**src/rtl/axis_split_pkg.sv**
```systemverilog
// Shared constants and helpers for the registered AXI-Stream split-copy.
package axis_split_pkg;

    // Width of the saturating dropped-frame counter.
    localparam int unsigned DROP_CNT_W = 16;

    // Upper bound on the number of outputs the helper below can describe.
    localparam int unsigned MAX_OUTPUTS = 64;

    // Mask with the low n bits set; used to build the "every output done" pattern.
    function automatic logic [MAX_OUTPUTS-1:0] low_ones(input int unsigned n);
        logic [MAX_OUTPUTS-1:0] m;
        m = '0;
        for (int unsigned i = 0; i < MAX_OUTPUTS; i++) begin
            if (i < n) begin
                m[i] = 1'b1;
            end
        end
        return m;
    endfunction

endpackage

```
**src/rtl/axis_split_copy_reg.sv**
```systemverilog
// Registered N-way AXI-Stream duplicator. One beat buffer feeds every output; each output
// completes its own handshake, and a per-frame enable mask selects which outputs see a frame.
module axis_split_copy_reg
    import axis_split_pkg::*;
#(
    parameter int unsigned DATA_WIDTH = 64,
    parameter int unsigned OUTPUTS    = 2
) (
    input  logic                          clk,
    input  logic                          rst,
    input  logic [DATA_WIDTH-1:0]         dataIn_data,
    input  logic                          dataIn_last,
    input  logic                          dataIn_valid,
    output logic                          dataIn_ready,
    output logic [OUTPUTS*DATA_WIDTH-1:0] dataOut_data,
    output logic [OUTPUTS-1:0]            dataOut_last,
    output logic [OUTPUTS-1:0]            dataOut_valid,
    input  logic [OUTPUTS-1:0]            dataOut_ready,
    input  logic [OUTPUTS-1:0]            out_en,
    output logic [DROP_CNT_W-1:0]         frames_dropped
);

    typedef struct packed {
        logic [DATA_WIDTH-1:0] data;
        logic                  last;
    } beat_t;

    localparam logic [MAX_OUTPUTS-1:0] AllOnesWide = low_ones(OUTPUTS);
    localparam logic [OUTPUTS-1:0]     AllOnes     = AllOnesWide[OUTPUTS-1:0];

    beat_t                 buf_q, buf_d;
    logic                  buf_vld_q, buf_vld_d;
    logic [OUTPUTS-1:0]    done_q, done_d;
    logic [OUTPUTS-1:0]    mask_q, mask_d;
    logic                  in_frame_q, in_frame_d;
    logic [DROP_CNT_W-1:0] drop_cnt_q, drop_cnt_d;

    logic [OUTPUTS-1:0]    out_valid;
    logic [OUTPUTS-1:0]    out_fire;
    logic [OUTPUTS-1:0]    mask_eff;
    logic                  in_fire;
    logic                  all_done_next;
    logic                  frame_empty;

    // Per-output slice: valid until that output has taken the held beat.
    for (genvar g = 0; g < OUTPUTS; g++) begin : g_out
        assign out_valid[g]                               = buf_vld_q & ~done_q[g];
        assign out_fire[g]                                = out_valid[g] & dataOut_ready[g];
        assign dataOut_data[g*DATA_WIDTH +: DATA_WIDTH]   = buf_q.data;
        assign dataOut_last[g]                            = buf_q.last;
    end

    assign dataOut_valid  = out_valid;
    assign frames_dropped = drop_cnt_q;

    // The buffer is free this cycle if it is empty or every output finishes now.
    assign all_done_next  = ((done_q | out_fire) == AllOnes);
    assign dataIn_ready   = ~buf_vld_q | all_done_next;
    assign in_fire        = dataIn_valid & dataIn_ready;

    // First beat of a frame uses the live enable; later beats use the captured mask.
    assign mask_eff       = in_frame_q ? mask_q : out_en;
    assign frame_empty    = (mask_eff == '0);

    // Next-state: load on input fire, otherwise retire completed outputs or free the buffer.
    always_comb begin
        buf_d      = buf_q;
        buf_vld_d  = buf_vld_q;
        done_d     = done_q | out_fire;
        in_frame_d = in_frame_q;
        mask_d     = mask_q;
        drop_cnt_d = drop_cnt_q;
        if (in_fire) begin
            buf_d.data = dataIn_data;
            buf_d.last = dataIn_last;
            buf_vld_d  = 1'b1;
            // Disabled outputs start out already done so they never raise valid.
            done_d     = ~mask_eff;
            in_frame_d = ~dataIn_last;
            if (!in_frame_q) begin
                mask_d = out_en;
            end
            if (dataIn_last && frame_empty && (drop_cnt_q != '1)) begin
                drop_cnt_d = drop_cnt_q + 1'b1;
            end
        end else if (buf_vld_q && all_done_next) begin
            buf_vld_d = 1'b0;
            done_d    = '0;
        end
    end

    // State registers, cleared asynchronously so a partial frame is discarded.
    always_ff @(posedge clk or posedge rst) begin
        if (rst) begin
            buf_q      <= '0;
            buf_vld_q  <= 1'b0;
            done_q     <= '0;
            mask_q     <= '0;
            in_frame_q <= 1'b0;
            drop_cnt_q <= '0;
        end else begin
            buf_q      <= buf_d;
            buf_vld_q  <= buf_vld_d;
            done_q     <= done_d;
            mask_q     <= mask_d;
            in_frame_q <= in_frame_d;
            drop_cnt_q <= drop_cnt_d;
        end
    end

endmodule

```
**config.mk**
```make
export PLATFORM = ihp-sg13g2
export DESIGN_NAME = axis_split_copy_reg
export DESIGN_NICKNAME = d
export VERILOG_FILES = /design/src/rtl/axis_split_pkg.sv /design/src/rtl/axis_split_copy_reg.sv
export SDC_FILE = /design/constraint.sdc
export NUM_CORES = 1
export LEC_CHECK = 0
export BUFFER_PORTS_ARGS = -buffer_cell sg13g2_buf_2
export CORE_AREA = 18 18 141 144
export DETAILED_ROUTE_END_ITERATION = 7
export DIE_AREA = 0 0 159 162
export PLACE_DENSITY_LB_ADDON = 0.15
export RECOVER_POWER = 50
export SYNTH_ARGS = -nofsm -noshare
export SYNTH_HDL_FRONTEND = slang
export SYNTH_SLANG_ARGS = --single-unit
```
**constraint.sdc**
```tcl
create_clock -name clk -period 2.7 [get_ports clk]
set_input_delay 0.54 -clock clk [delete_from_list [all_inputs] [get_ports clk]]
set_output_delay 0.54 -clock clk [all_outputs]
set_load 0.05 [all_outputs]
```
==> flow_summary.yaml <==
run_status:
  status: "complete, but fails checks"
  violations: "max-fanout violations"
synthesis:
  synth_seq_area_share_pct: 61.2
  synth_area_leaders: "dfrbpq_1 61%, mux2_1 19%, buf_1 6.9%, buf_8 2.0%, xnor2_1 1.5%"
  syn-cell-area_um2: 6960
  synth_seq_cells: 87
  syn_area_per_cell_um2: 22.4
  synthFlopType: "dfrbpq_1"
  synth_nets: 383
  yosys_warnings: 1
  synth_top_area_share_pct: 61.2
  synth_cells: 311
  synth_top_cell_by_area: "dfrbpq_1"
  ys_types: 29
clock_network:
  cts_root_buf: "buf_4"
  clkLatencyLatePin_ps: 340
  hold_buffers: 0
  htreeDepth: 4
  ctsResizeCount: 0
  cts_made_buffers: 17
  cts_setup_buffers: 0
  clkSinkCount: 87
  clk_pin_slew_worst_paths_ps: 30
  clockBufferDepth: 2
  cts_tree: "done"
sta:
  finalSetupViolCount: 0
  hold_violations: 0
  fmax_mhz: 546
  min_period_ps: 1830
  worst_pin_slew_ps: 447
  tns_ps: 0
  slew_headroom_pct: 82.2
  fanout_violations: 1
  grt_setup_unrepaired: "false"
  fin_hold_ws_ps: 290
  drv_slew: 0
  clock_skew_ps: 4.70
  post-route-period-util_pct: 67.8
drt:
  drtIter0Drc: 73
  wirelength_um: 15000
  drc_errors: 0
  final_antenna_net_count: 0
  dr.pass1.iters: 4
  vias: 2699
  viasPerCell: 5.28
  wl_per_cell_um: 29.3
setup_path:
  crit_type: "primary input to output port"
  critPathLaunchType: "primary input"
  cp_max_fo: 7
  critical_path_arrival_ps: 1290
  endpoint_kind: "output port"
  required_ps: 2160
power_and_ir_drop:
  p_leak_nw: 458
  p_int_w: 0.00332
  power.density_nw_per_um2: 611
  power.share.switching_pct: 38.4
  clkPwrFrac_pct: 14.4
  net-switching-power_w: 0.00207
  pwr-share-seq_pct: 45.6
  p_total_w: 0.00540
  vdd_drop_max_v: 0.0109
  p_comb_share_pct: 40.0
global_route:
  antenna_found_initial: 0
  grt.overflow.total: 0
  grt_pass1_vias: 2882
  grt_pass1_wl_um: 22500
  grt_use_total_pct: 7.91
  grt_max_degree: 17
place:
  hpwl_um: 12600
  place.gp.congestion: 0.586
  portBuffers: 220
run:
  max-cap-violations: 0
min_path:
  hold_class: "flop to flop"
floorplan:
  die_y_um: 162
  num_rows: 33
  dieArea_um2: 25800
  tap_cells: 0
  core_um2: 15300
  top_level_ports: 221
  die_w_um: 159
  start_util_pct: 45.6
final_layout:
  register_area_um2: 4260
  multiInputGateArea_um2: 2010
  syn_to_final_growth_pct: 27.0
  layout.nets: 576
  drive_above_1_share_pct: 34.8
  fillers: 831
  diodes: 0
  post-route-util_pct: 57.9
registers in the layout, summed over array words and instances (netlist names):
register,count
buf_vld_q,1
dataOut_data,64
dataOut_last,1
done_q,2
frames_dropped,16
in_frame_q,1
mask_q,2
layer usage:
| metal | track usage [%] | routed length [µm] | vias to the layer above |
|---|---|---|---|
| Metal5 | 0 | 0 | - |
| Metal4 | 0 | 16 | 0 |
| Metal2 | 19.9 | 8290 | 1228 |
| Metal3 | 12.7 | 6670 | 8 |
| Metal1 | - | - | 1463 |
synthesized netlist by cell type, types with 2 or more instances:
library cell	n
nand2b_1	6
nor3_1	2
and2_1	4
mux2_1	71
xnor2_1	7
dfrbpq_1	87
nor2_1	6
buf_1	66
nand4_1	5
a21oi_1	4
nand3_1	7
or2_1	2
o21ai_1	7
a22oi_1	2
buf_8	6
inv_1	7
nand2_1	10
cell type report:
cell class / instances / share of cell area (%)
repair buffers: 247 / 23.5
clock buffers: 17 / 4.43
clock inverters: 9 / 0.554
inverters: 8 / 0.493
multi-input cells: 143 / 22.8
flip-flops and latches: 87 / 48.2
logic make-up after synthesis:
family                 synth area share, %
flip-flops                            61.2
buffers and inverters                 9.70
multiplexers                          18.8
AND/OR/NAND/NOR                       6.67
AO/OA/AOI/OAI                         1.93
XOR/XNOR                              1.67
final timing paths:
kind,end,cells past startpoint,slack [ps],start
min in group asynchronous,dataOut_data[20]$_DFFE_PP0P_,3,620,rst
max in group asynchronous,dataOut_data[12]$_DFFE_PP0P_,5,1550,rst
hold reg to reg,frames_dropped[2]$_DFFE_PP0P_,1,290,frames_dropped[2]$_DFFE_PP0P_
setup reg to reg,dataOut_data[27]$_DFFE_PP0P_,7,1180,done_q[0]$_DFF_PP0_
hold / removal,frames_dropped[2]$_DFFE_PP0P_,1,290,frames_dropped[2]$_DFFE_PP0P_
setup / recovery,dataIn_ready,5,870,dataOut_ready[0]
layout by cell type, fill, tap and decap left out, types with 2 or more instances in the layout:
cell type and count:
nor3_1 3, nor2_1 6, nand2b_1 6, buf_8 16, xnor2_1 7, o21ai_1 7, nand4_1 5, nand2_1 10
inv_1 17, or2_1 3, and2_1 4, dfrbpq_1 87, buf_1 89, a22oi_1 2, buf_2 158, a21oi_1 4
mux2_1 71, nand3_1 7
stage by stage:
stage | area (µm²) | instances | setup slack (ps)
after floorplan | 6960 | 311 | 447
after global placement | 8520 | 485 | 847
after detailed placement | 8520 | 485 | 791
after CTS | 8960 | 511 | 924
after global routing | 8840 | 511 | 824
final | 8840 | 511 | 869
critical path: stages:
cell and delay [ps]:
buf_1 70, or2_1 110, a21oi_1 210, inv_1 180, buf_2 180
power by group through the flow:
stage | logic (W) | clock network, W | registers, W
floorplan | 0.00115 | 0 | 0.00304
global placement | 0.00225 | 0 | 0.00248
detailed placement | 0.00225 | 0 | 0.00249
CTS | 0.00225 | 0.000803 | 0.00248
global route | 0.00225 | 0.000853 | 0.00251
finish | 0.00216 | 0.000780 | 0.00246
Note: power is estimated with default switching activity, not from simulation.
